## src/rtl/mem_port_arbiter.sv

```systemverilog
// Shares one single-port memory between the instruction-fetch and load/store ports.
// Data has priority; a streak counter bounds fetch starvation; a timeout turns a lost read into an error.
module mem_port_arbiter #(
    parameter int unsigned MAX_DATA_STREAK = 4,
    parameter int unsigned TIMEOUT_CYCLES  = 64,
    parameter logic [31:0] ERR_DATA        = 32'h0000_0013
) (
    input  logic        clk,
    input  logic        rst_n,

    input  logic        i_req,
    input  logic [31:0] i_addr,
    output logic        i_gnt,
    output logic        i_rvalid,
    output logic [31:0] i_rdata,

    input  logic        d_req,
    input  logic        d_we,
    input  logic [31:0] d_addr,
    input  logic [31:0] d_wdata,
    output logic        d_gnt,
    output logic        d_rvalid,
    output logic [31:0] d_rdata,

    output logic        err,

    output logic        mem_req,
    output logic        mem_we,
    output logic [31:0] mem_addr,
    output logic [31:0] mem_wdata,
    input  logic        mem_ready,
    input  logic        mem_rvalid,
    input  logic [31:0] mem_rdata,

    output logic        busy
);

    localparam int unsigned TCW = $clog2(TIMEOUT_CYCLES);

    typedef enum logic [1:0] {
        IDLE,
        ISSUE,
        WAIT_R
    } state_t;

    state_t          r_state;
    state_t          w_next_state;

    logic [31:0]     r_addr;
    logic [31:0]     r_wdata;
    logic            r_we;
    logic            r_src_data;
    logic [3:0]      r_streak;
    logic [TCW-1:0]  r_tcnt;

    logic            r_i_rvalid;
    logic [31:0]     r_i_rdata;
    logic            r_d_rvalid;
    logic [31:0]     r_d_rdata;
    logic            r_err;

    logic            w_fetch_win;
    logic            w_data_win;
    logic            w_timeout;

    // Fetch wins when alone, or when data has used up its streak allowance.
    assign w_fetch_win = i_req && (!d_req || (r_streak == 4'(MAX_DATA_STREAK)));
    assign w_data_win  = d_req && !w_fetch_win;
    assign w_timeout   = (r_tcnt == TCW'(TIMEOUT_CYCLES - 1));

    always_ff @(posedge clk) begin
        if (!rst_n) begin
            r_state <= IDLE;
        end else begin
            r_state <= w_next_state;
        end
    end

    always_comb begin
        w_next_state = r_state;
        i_gnt        = 1'b0;
        d_gnt        = 1'b0;
        mem_req      = 1'b0;
        busy         = 1'b1;
        case (r_state)
            IDLE: begin
                busy  = 1'b0;
                i_gnt = rst_n && w_fetch_win;
                d_gnt = rst_n && w_data_win;
                if (w_fetch_win || w_data_win) begin
                    w_next_state = ISSUE;
                end
            end
            ISSUE: begin
                mem_req = 1'b1;
                if (mem_ready) begin
                    w_next_state = r_we ? IDLE : WAIT_R;
                end
            end
            WAIT_R: begin
                if (mem_rvalid || w_timeout) begin
                    w_next_state = IDLE;
                end
            end
            default: begin
                w_next_state = IDLE;
            end
        endcase
    end

    always_ff @(posedge clk) begin
        if (!rst_n) begin
            r_addr     <= '0;
            r_wdata    <= '0;
            r_we       <= 1'b0;
            r_src_data <= 1'b0;
            r_streak   <= '0;
            r_tcnt     <= '0;
            r_i_rvalid <= 1'b0;
            r_i_rdata  <= '0;
            r_d_rvalid <= 1'b0;
            r_d_rdata  <= '0;
            r_err      <= 1'b0;
        end else begin
            r_i_rvalid <= 1'b0;
            r_d_rvalid <= 1'b0;
            r_err      <= 1'b0;
            case (r_state)
                IDLE: begin
                    if (w_fetch_win) begin
                        r_addr     <= i_addr;
                        r_wdata    <= '0;
                        r_we       <= 1'b0;
                        r_src_data <= 1'b0;
                        r_streak   <= '0;
                    end else if (w_data_win) begin
                        r_addr     <= d_addr;
                        r_wdata    <= d_wdata;
                        r_we       <= d_we;
                        r_src_data <= 1'b1;
                        if (!i_req) begin
                            r_streak <= '0;
                        end else if (r_streak != 4'(MAX_DATA_STREAK)) begin
                            r_streak <= r_streak + 4'd1;
                        end
                    end
                end
                ISSUE: begin
                    if (mem_ready) begin
                        if (r_we) begin
                            r_d_rvalid <= 1'b1;
                            r_d_rdata  <= '0;
                        end else begin
                            r_tcnt <= '0;
                        end
                    end
                end
                WAIT_R: begin
                    if (mem_rvalid || w_timeout) begin
                        if (r_src_data) begin
                            r_d_rvalid <= 1'b1;
                            r_d_rdata  <= mem_rvalid ? mem_rdata : ERR_DATA;
                        end else begin
                            r_i_rvalid <= 1'b1;
                            r_i_rdata  <= mem_rvalid ? mem_rdata : ERR_DATA;
                        end
                        r_err <= !mem_rvalid;
                    end else begin
                        r_tcnt <= r_tcnt + 1'b1;
                    end
                end
                default: begin
                end
            endcase
        end
    end

    assign i_rvalid  = r_i_rvalid;
    assign i_rdata   = r_i_rdata;
    assign d_rvalid  = r_d_rvalid;
    assign d_rdata   = r_d_rdata;
    assign err       = r_err;
    assign mem_we    = (r_state == ISSUE) && r_we;
    assign mem_addr  = r_addr;
    assign mem_wdata = r_wdata;

endmodule

```

## config.mk

```make
export PLATFORM = asap7
export DESIGN_NAME = mem_port_arbiter
export DESIGN_NICKNAME = d
export VERILOG_FILES = /design/src/rtl/mem_port_arbiter.sv
export SDC_FILE = /design/constraint.sdc
export NUM_CORES = 1
export LEC_CHECK = 0
export BUFFER_PORTS_ARGS = -buffer_cell BUFx4_ASAP7_75t_R
export CAP_MARGIN = 10
export CORE_ASPECT_RATIO = 1.2
export CORE_MARGIN = 1.2
export CORE_UTILIZATION = 52
export CORNER = TC
export CTS_CLUSTER_SIZE = 10
export DETAILED_ROUTE_END_ITERATION = 16
export PLACE_DENSITY_LB_ADDON = 0.05
export SLEW_MARGIN = 20
export SYNTH_ARGS = -nofsm -noshare
export SYNTH_HDL_FRONTEND = slang
export SYNTH_SLANG_ARGS = --single-unit
```

## constraint.sdc

```tcl
# times in ps, capacitances in fF
create_clock -name clk -period 380 [get_ports clk]
set_input_delay 57 -clock clk [delete_from_list [all_inputs] [get_ports clk]]
set_output_delay 57 -clock clk [all_outputs]
set_load 2 [all_outputs]
```

==> results of run 1 <==
## power groups by stage
stage          logic, mW  registers, mW  clock network (mW)
6_report           0.226          0.492               0.520
5_1_grt            0.237          0.493               0.536
4_1_cts            0.228          0.493               0.523
3_5_place_dp       0.226          0.507                   0
3_3_place_gp       0.226          0.507                   0
2_1_floorplan      0.142          0.507                   0
## worst max-delay path, cell delays in order, from the launching register on
cell      delay [ps]
DFFHQNx1          66
AND2x2            29
AO31x2            27
BUFx6f            27
AND4x1            34
BUFx4             27
## per-layer routing
metal / track usage, % / vias up
M1: - / 3219
M2: 21.59 / 4014
M3: 19.38 / 491
M4: 5.170 / 173
M5: 5.427 / 0
M6: 0 / 0
M7: 0 / -
## sequential cells by signal, indices dropped and copies added (netlist names)
| name | count |
|---|---|
| i_rvalid | 1 |
| r_streak | 4 |
| d_rdata | 32 |
| r_we | 1 |
| mem_wdata | 32 |
| r_state | 2 |
| mem_addr | 32 |
| r_tcnt | 6 |
| d_rvalid | 1 |
| r_src_data | 1 |
| err | 1 |
| i_rdata | 32 |
## logic make-up after synthesis
logic type / count (synthesis) / share of synthesized area [%]
AOI/OAI and AO/OA: 221 / 22.37
xor gates and xnor gates: 1 / 0.1602
buffers and inverters: 215 / 11.77
DFF: 145 / 42.24
and+or+nand+nor: 262 / 23.46
## cell type report
| class | count | area [um^2] | share of cell area [%] |
|---|---|---|---|
| well taps | 110 | 3.208 | 2.391 |
| repair buffers | 286 | 29.42 | 21.93 |
| multi-input cells | 484 | 46.07 | 34.34 |
| clock inverters | 8 | 1.254 | 0.9345 |
| clock buffers | 24 | 5.555 | 4.140 |
| inverters | 146 | 6.386 | 4.759 |
| flip-flops and latches | 145 | 42.28 | 31.51 |
## worst paths after layout
path	endpoint	start	cells past startpoint
min	mem_wdata[8]$_SDFFE_PN0P_	d_wdata[8]	3
max	i_gnt	r_streak[1]$_SDFFE_PN0P_	5
max reg2reg	d_rdata[29]$_SDFFE_PN0P_	r_tcnt[1]$_SDFFE_PN0P_	6
min reg2reg	i_rdata[0]$_SDFFE_PN0P_	i_rdata[0]$_SDFFE_PN0P_	2
## what timing repair did
| item | 4_1_cts | 5_1_grt |
|---|---|---|
| setup buffers | 2 | 0 |
| gates resized for setup | 2 | 0 |
| hold buffers | 0 | 0 |
| endpoints found under the setup margin | 1 | 0 |
## cells in the final DEF, fill, tap and decap left out, drive strengths merged
cell	instances
AOI21	1
DFFHQN	145
OA21	170
OA211	5
NOR2	66
AND4	34
OR3	5
OAI21	4
CKINVDC	2
BUF	310
AO21	36
INV	152
AND3	104
AO31	1
OAI22	1
AO32	3
OR2	3
NAND2	5
XOR2	1
AND2	41
OR4	4
## metrics by stage
step,worst slack (ps),instances
final,25.80,1203
after CTS,26.35,1203
after global placement,60.70,1169
after global routing,16.46,1203
after detailed placement,57.48,1169
after floorplan,70.92,844
==> flow_metrics.py, run 1 <==
metrics = {
    "final_layout": {
        "fin_area_um2": 134.2,
        "fillCellCount": 993,
        "layout.nets": 1215,
        "n_antenna_cell": 0,
        "area_growth_pct": 34.04,
        "drive_gt1_share_pct": 49.59,
        "finish.utilization_pct": 71.81,
    },
    "pwr": {
        "peakVddDrop_uv": 3502,
        "power.density_nw_per_um2": 9230,
        "p_int_uw": 933.0,
        "switching_share_pct": 24.65,
        "p_clk_share_pct": 42.0,
        "seqPwrFrac_pct": 39.8,
        "power.switching_uw": 305.3,
        "power_mw": 1.238,
        "leakagePower_nw": 144.4,
        "p_comb_share_pct": 18.3,
    },
    "die": {
        "die_h_um": 17.60,
        "die_x_um": 15.07,
        "io_pins": 271,
        "start_util_pct": 53.58,
        "rows": 55,
        "coreArea_um2": 186.8,
        "dieArea_um2": 265.1,
    },
    "critical_path": {
        "worstSetupEndpointType": "primary output",
        "critPathLaunchType": "register",
        "worstPathRequired_ps": 323,
        "cp_max_fo": 20,
        "rrSetupSlack_ps": 51,
        "crit_arrival_ps": 297,
        "worstSetupPathType": "reg2out",
    },
    "outcome": {
        "status": "finished clean",
    },
    "yosys": {
        "synth_nets": 979,
        "avgSynthCellArea_um2": 0.1186,
        "syn_inst": 844,
        "synth_top_cell_by_area": "DFFHQNx1",
        "synth-seq-cells": 145,
        "ys_seq_area_share_pct": 42.24,
        "synth_top_cell_area_share_pct": 42.24,
        "yosysWarnings": 1,
        "yosys-top-cells-count": "170 x OA21x2, 146 x INVx1, 145 x DFFHQNx1, 104 x AND3x1, 66 x NOR2x1",
        "synth_most_common_cell": "OA21x2",
        "synth_cell_type_count": 23,
        "ys_top_cells_by_area": "DFFHQNx1 42%, OA21x2 17%, AND3x1 9.1%, INVx1 6.4%, NOR2x1 5.8%",
        "synthFlopType": "DFFHQNx1",
        "netlist_area_um2": 100.1,
        "async_reset_ff_share_pct": 0,
    },
    "sta": {
        "holdWs_ps": 15.43,
        "finalMaxSlewViolations": 0,
        "period_share_pct": 93.21,
        "hold_viol": 0,
        "rsz0062_at_grt": "false",
        "fin_tns_setup_ps": 0,
        "min_period_ps": 354.2,
        "fin_skew_ps": 4.790,
        "tightest_slew_ps": 149.8,
        "max_slew_margin_pct": 53.18,
        "finalSetupViolations": 0,
        "max_freq_mhz": 2823,
    },
    "global_routing": {
        "grt_pass1_vias": 7516,
        "gr-total-overflow": 0,
        "grt_pass1_wl_mm": 3.595,
        "grtUsageTotal_pct": 10.42,
        "grt_max_degree": 91,
    },
    "routing": {
        "drt_iter0_drc": 169,
        "top_layer": "M5",
        "routed-wl-m3_mm": 1.028,
        "drc_errors": 0,
        "vias": 7897,
        "wl_m4_um": 262,
        "post_drt_via_cell_ratio": 6.564,
        "firstDrtPassIters": 4,
        "wl_per_cell_um": 1.909,
        "drt-total-wl_mm": 2.297,
        "wl_m2_um": 818,
        "postRouteAntennaNets": 0,
    },
    "cts": {
        "cts-buffers-inserted": 17,
        "clock_path_buffers": 2,
        "htree_levels": 4,
        "clk_pin_slew_worst_paths_ps": 17,
        "cts_tree": "built",
        "cts-root-buf": "BUFx4",
        "insertion_delay_ps": 83,
        "cts_num_sinks": 145,
    },
    "placement": {
        "portBuffers": 270,
        "placed_area_um2": 127.1,
        "place_hpwl_mm": 1.641,
        "globalplace.congestion": 0.5441,
    },
    "job": {
        "drv_cap": 0,
    },
    "hold_path": {
        "hp-class": "in2reg",
    },
}
(Power assumes the default switching activity.)
==> run 2, diff against run 1 <==
- ABC_CLOCK_PERIOD_IN_PS: unset -> 380
- CELL_PAD_IN_SITES_DETAIL_PLACEMENT: unset -> 2
- CELL_PAD_IN_SITES_GLOBAL_PLACEMENT: unset -> 2
- CORE_MARGIN: 1.2 -> unset
- CORE_UTILIZATION: 52 -> 31
==> run 2 against run 1 <==
Critical path depth stayed put. Core utilization is 30 points lower. Non-clock buffer count fell by 1. Fmax fell by 2.4%. Count of clock-buffer cells in the layout increased by 1. Combinational power is essentially flat. Global-route usage shrank 2.1 points. Clock power decreased by 11%. Routed wire length rose by 19%. Die area is 51% higher. Power fell by 4.3%. Largest power group is now registers.
==> flow_metrics.py, run 2 (synthesized netlist as in run 1, its figures left out) <==
metrics = {
    "hold_path": {
        "hold_path_depth": 3,
        "hp-class": "in2reg",
    },
    "global_routing": {
        "gr-total-overflow": 0,
        "grt_pass1_vias": 8050,
        "grtUsageTotal_pct": 8.361,
        "grt_max_degree": 66,
        "grt_pass1_wl_mm": 4.286,
    },
    "cts": {
        "cts-buffers-inserted": 17,
        "insertion_delay_ps": 84,
        "htree_levels": 4,
        "cts_setup_buffers": 0,
        "clock_path_buffers": 2,
        "cts_tree": "built",
        "cts-root-buf": "BUFx4",
        "clk_pin_slew_worst_paths_ps": 17,
        "cts_num_sinks": 145,
    },
    "final_layout": {
        "area_growth_pct": 33.78,
        "final_cell_mix": "271 x BUFx4, 170 x OA21x2, 146 x INVx1, 144 x DFFHQNx1, 104 x AND3x1",
        "fillCellCount": 2044,
        "n_antenna_cell": 0,
        "drive_gt1_share_pct": 49.59,
        "layout.nets": 1214,
        "final_common_cell": "BUFx4",
        "finish.utilization_pct": 42.10,
    },
    "routing": {
        "drc_errors": 0,
        "vias": 7933,
        "wl_per_cell_um": 2.220,
        "drt-total-wl_mm": 2.742,
        "routed-wl-m3_mm": 1.225,
        "post_drt_via_cell_ratio": 6.423,
        "drt_iter0_drc": 84,
        "firstDrtPassIters": 4,
        "postRouteAntennaNets": 0,
        "wl_m4_um": 250,
        "wl_m2_mm": 1.103,
    },
    "sta": {
        "hold_viol": 0,
        "min_period_ps": 362.9,
        "finalSetupViolations": 0,
        "tightest_slew_ps": 155.4,
        "fin_skew_ps": 4.916,
        "max_slew_margin_pct": 51.45,
        "max_freq_mhz": 2755,
        "fin_tns_setup_ps": 0,
        "rsz0062_at_grt": "false",
        "period_share_pct": 95.50,
        "finalMaxSlewViolations": 0,
    },
    "job": {
        "drv_cap": 0,
    },
    "die": {
        "die_h_um": 21.69,
        "rows": 72,
        "dieArea_um2": 399.1,
        "io_pins": 271,
        "coreArea_um2": 318.1,
        "start_util_pct": 31.47,
        "die_x_um": 18.40,
    },
    "critical_path": {
        "startpoint": "r_streak[0]$_SDFFE_PN0P_",
        "path_depth": 5,
        "worstPathRequired_ps": 323,
        "r2r_end": "d_rdata[27]$_SDFFE_PN0P_",
        "cp_max_fo": 35,
        "worstSetupPathType": "reg2out",
        "critPathLaunchType": "register",
        "path_cells": "AND2x2, AO31x2, BUFx6f, AND4x1, BUFx4",
        "timing.rr.start": "r_tcnt[1]$_SDFFE_PN0P_",
        "cp_top_family": "flip-flops",
        "worst-path-buf-inv": 2,
        "worstSetupEndpointType": "primary output",
        "crit_path_end": "i_gnt",
        "rrSetupSlack_ps": 49,
        "cp_slowest_cell": "DFFHQNx2",
        "crit_arrival_ps": 306,
        "reg2reg_depth": 6,
        "critPathMaxStageDelay_ps": 70,
    },
    "pwr": {
        "peakVddDrop_uv": 3373,
        "leakagePower_nw": 143.1,
        "power.density_nw_per_um2": 8848,
    },
    "outcome": {
        "status": "finished clean",
    },
    "placement": {
        "portBuffers": 270,
        "place_hpwl_mm": 1.959,
        "globalplace.congestion": 0.5362,
    },
}
## run 2: cell count changes in the layout (fill, tap and decap cells not counted), sizes merged
cell / delta
CKINVDC: -2
## run 2: worst min-delay path by stage
stage | from | to | slack (ps)
2_1_floorplan | r_tcnt[5]$_SDFFE_PN0P_ | r_tcnt[5]$_SDFFE_PN0P_ | 66
3_3_place_gp | i_rdata[1]$_SDFFE_PN0P_ | i_rdata[1]$_SDFFE_PN0P_ | 67
3_5_place_dp | i_rdata[4]$_SDFFE_PN0P_ | i_rdata[4]$_SDFFE_PN0P_ | 68
4_1_cts | d_wdata[13] | mem_wdata[13]$_SDFFE_PN0P_ | 12
5_1_grt | d_wdata[5] | mem_wdata[5]$_SDFFE_PN0P_ | 8
6_report | d_wdata[5] | mem_wdata[5]$_SDFFE_PN0P_ | 15
## run 2: per-stage QoR
step	setup WS (ps)	hold slack, ps	instances	cell area [um^2]	power (mW)
2_1_floorplan	70.92	66.17	844	100.1	0.6487
3_3_place_gp	64.20	67.44	1204	128.3	0.7385
3_5_place_dp	59.55	68.13	1204	128.3	0.7391
4_1_cts	1.640	11.84	1235	133.9	1.200
5_1_grt	4.731	8.315	1235	133.9	1.222
6_report	17.09	15.40	1235	133.9	1.185
## run 2: tightest hold or removal path, cell delays in order
cell and delay (ps):
BUFx4 21, AND3x1 14, OA21x2 22
## run 2: metal layers
layer | track usage (%) | part of all wire (%)
M2 | 17.62 | 40
M6 | 0 | 0
M3 | 15.65 | 45
M7 | 0 | 0
M4 | 4.398 | 9.1
M5 | 3.585 | 5.9
## run 2: area by class of cell
| type | instances | area (um^2) | share of cell area (%) |
|---|---|---|---|
| inverter | 146 | 6.386 | 4.769 |
| timing repair buffer | 285 | 29.45 | 21.99 |
| multi-input combinational | 484 | 46.07 | 34.40 |
| sequential | 145 | 42.30 | 31.58 |
| clock buffer | 25 | 5.074 | 3.789 |
| tap | 144 | 4.199 | 3.136 |
| clock inverter | 6 | 0.4374 | 0.3266 |
## run 2: repair_timing
action | 4_1_cts | 5_1_grt
hold buffers | 0 | 0
resized for setup | 3 | 2
setup endpoints to repair | 1 | 1
## run 2: where the power goes
group,switching [mW],total [mW],internal (mW)
Sequential,0.00773,0.493,0.485
Combinational,0.102,0.228,0.126
Clock,0.183,0.463,0.281
==> run 3, diff against run 2 <==
- ABC_CLOCK_PERIOD_IN_PS: 380 -> 345
- clock period: 380 -> 345 ps (I/O delays scaled with it)
==> run 3 against run 2 <==
Non-clock buffer count up 5. Critical endpoint is now d_gnt. Sequential share of layout area down 0.15 points. Clock skew is 0.74 ps higher. Worst hold slack got worse by 5.1 ps. Global-route usage fell by 0.11 points. Largest power group unchanged. Power rose by 9.3%. Register-to-register slack got worse by 22 ps.
==> flow_metrics.py, run 3 (synthesized netlist as in run 1, its figures left out) <==
metrics = {
    "final_layout": {
        "final_cell_mix": "271 x BUFx4, 170 x OA21x2, 146 x INVx1, 144 x DFFHQNx1, 104 x AND3x1",
        "regArea_um2": 42.30,
        "final_common_cell": "BUFx4",
        "fin_area_um2": 134.6,
        "drive_gt1_share_pct": 49.91,
        "multi_input_area_um2": 46.13,
        "n_antenna_cell": 0,
        "fillCellCount": 2075,
        "area_growth_pct": 34.42,
        "layout.nets": 1219,
    },
    "die": {
        "die_x_um": 18.40,
        "coreArea_um2": 318.1,
        "dieArea_um2": 399.1,
        "rows": 72,
        "die_h_um": 21.69,
        "io_pins": 271,
        "start_util_pct": 31.47,
    },
    "placement": {
        "globalplace.congestion": 0.5305,
        "portBuffers": 270,
        "place_hpwl_mm": 1.992,
        "dp_worst_setup_slack_ps": 26.40,
        "placed_area_um2": 128.9,
    },
    "cts": {
        "clock_path_buffers": 2,
        "insertion_delay_ps": 85,
        "cts_tree": "built",
        "cts_num_sinks": 145,
        "clk_pin_slew_worst_paths_ps": 16,
        "cts-buffers-inserted": 17,
        "ctsHoldBuffers": 0,
        "cts-root-buf": "BUFx4",
        "htree_levels": 4,
    },
    "routing": {
        "drt-total-wl_mm": 2.725,
        "wl_per_cell_um": 2.198,
        "vias": 7840,
        "postRouteAntennaNets": 0,
        "firstDrtPassIters": 4,
        "post_drt_via_cell_ratio": 6.323,
        "drt_iter0_drc": 119,
        "drc_errors": 0,
    },
    "sta": {
        "finalSetupViolations": 0,
        "period_share_pct": 95.23,
        "setup_slack_ps": 16.47,
        "finalMaxSlewViolations": 0,
        "fin_skew_ps": 5.655,
        "max_freq_mhz": 3044,
        "min_period_ps": 328.5,
        "holdWs_ps": 10.33,
        "fin_tns_setup_ps": 0,
        "tightest_slew_ps": 153.9,
        "hold_viol": 0,
        "max_slew_margin_pct": 51.90,
    },
    "global_routing": {
        "grtUsageTotal_pct": 8.256,
        "gr-total-overflow": 0,
        "grt_pass1_wl_mm": 4.208,
        "grt_max_degree": 81,
        "grt_pass1_vias": 7955,
    },
    "critical_path": {
        "rrSetupSlack_ps": 26,
        "worstSetupPathType": "reg2out",
        "critPathLaunchType": "register",
        "worstSetupEndpointType": "primary output",
        "crit_arrival_ps": 277,
        "cp_max_fo": 5,
        "worstPathRequired_ps": 293,
    },
    "hold_path": {
        "hp-class": "in2reg",
    },
    "pwr": {
        "leakagePower_nw": 144.2,
        "power.density_nw_per_um2": 9622,
        "peakVddDrop_uv": 4893,
    },
    "job": {
        "drv_cap": 0,
    },
    "outcome": {
        "status": "finished clean",
    },
}
run 3: cell count changes in the layout (fill, tap and decap cells not counted):
| cell | previous run | this run |
|---|---|---|
| BUFx2 | 1 | 6 |
| INVx3 | 6 | 1 |
| BUFx3 | 7 | 10 |
| BUFx6f | 6 | 9 |
| BUFx4f | 3 | 2 |
| NAND2x1 | 5 | 4 |
| NAND2x2 | 0 | 1 |
run 3: area by class of cell:
class                   instances  area share [%]
clock buffers                  30           3.933
flip-flops and latches        145           31.43
repair buffers                290           22.43
multi-input cells             484           34.28
clock inverters                 1         0.05418
well taps                     144           3.121
inverters                     146           4.746
run 3: worst paths after layout:
| check | from | to | cells after the start |
|---|---|---|---|
| max | r_streak[0]$_SDFFE_PN0P_ | d_gnt | 5 |
| min | d_wdata[13] | mem_wdata[13]$_SDFFE_PN0P_ | 3 |
| max reg2reg | r_tcnt[1]$_SDFFE_PN0P_ | i_rdata[3]$_SDFFE_PN0P_ | 6 |
| min reg2reg | i_rdata[4]$_SDFFE_PN0P_ | i_rdata[4]$_SDFFE_PN0P_ | 2 |
run 3: timing repair:
action	CTS	global route
hold endpoints to repair	0	0
endpoints found under the setup margin	1	1
setup buffers	2	0
resized for setup	1	1
run 3: where the power goes:
group / total, mW / internal, mW / switching [mW]
logic: 0.255 / 0.141 / 0.113
registers: 0.543 / 0.535 / 0.00812
clock network: 0.497 / 0.308 / 0.189
total: 1.29 / 0.984 / 0.310
run 3: routing by layer:
| layer | vias up | track usage, % | wire, um |
|---|---|---|---|
| M1 | 3226 | - | - |
| M2 | 4056 | 16.95 | 1084 |
| M3 | 391 | 15.50 | 1217 |
| M4 | 165 | 4.631 | 268 |
| M5 | 2 | 3.664 | 154 |
| M6 | 0 | 0 | 0 |
| M7 | - | 0 | 0 |
run 3: stage by stage:
step	util (%)	instances	power, mW
final	42.30	1240	1.295
after global routing	42.30	1240	1.336
after floorplan	-	844	0.7144
after CTS	42.29	1240	1.310
after detailed placement	40.54	1207	0.8165
after global placement	40.54	1207	0.8162
run 3: critical path: stages (launching register included):
cell and delay (ps):
DFFHQNx2 60, AND2x2 26, AO31x2 29, NAND2x2 17
AND4x1 32, BUFx4 27
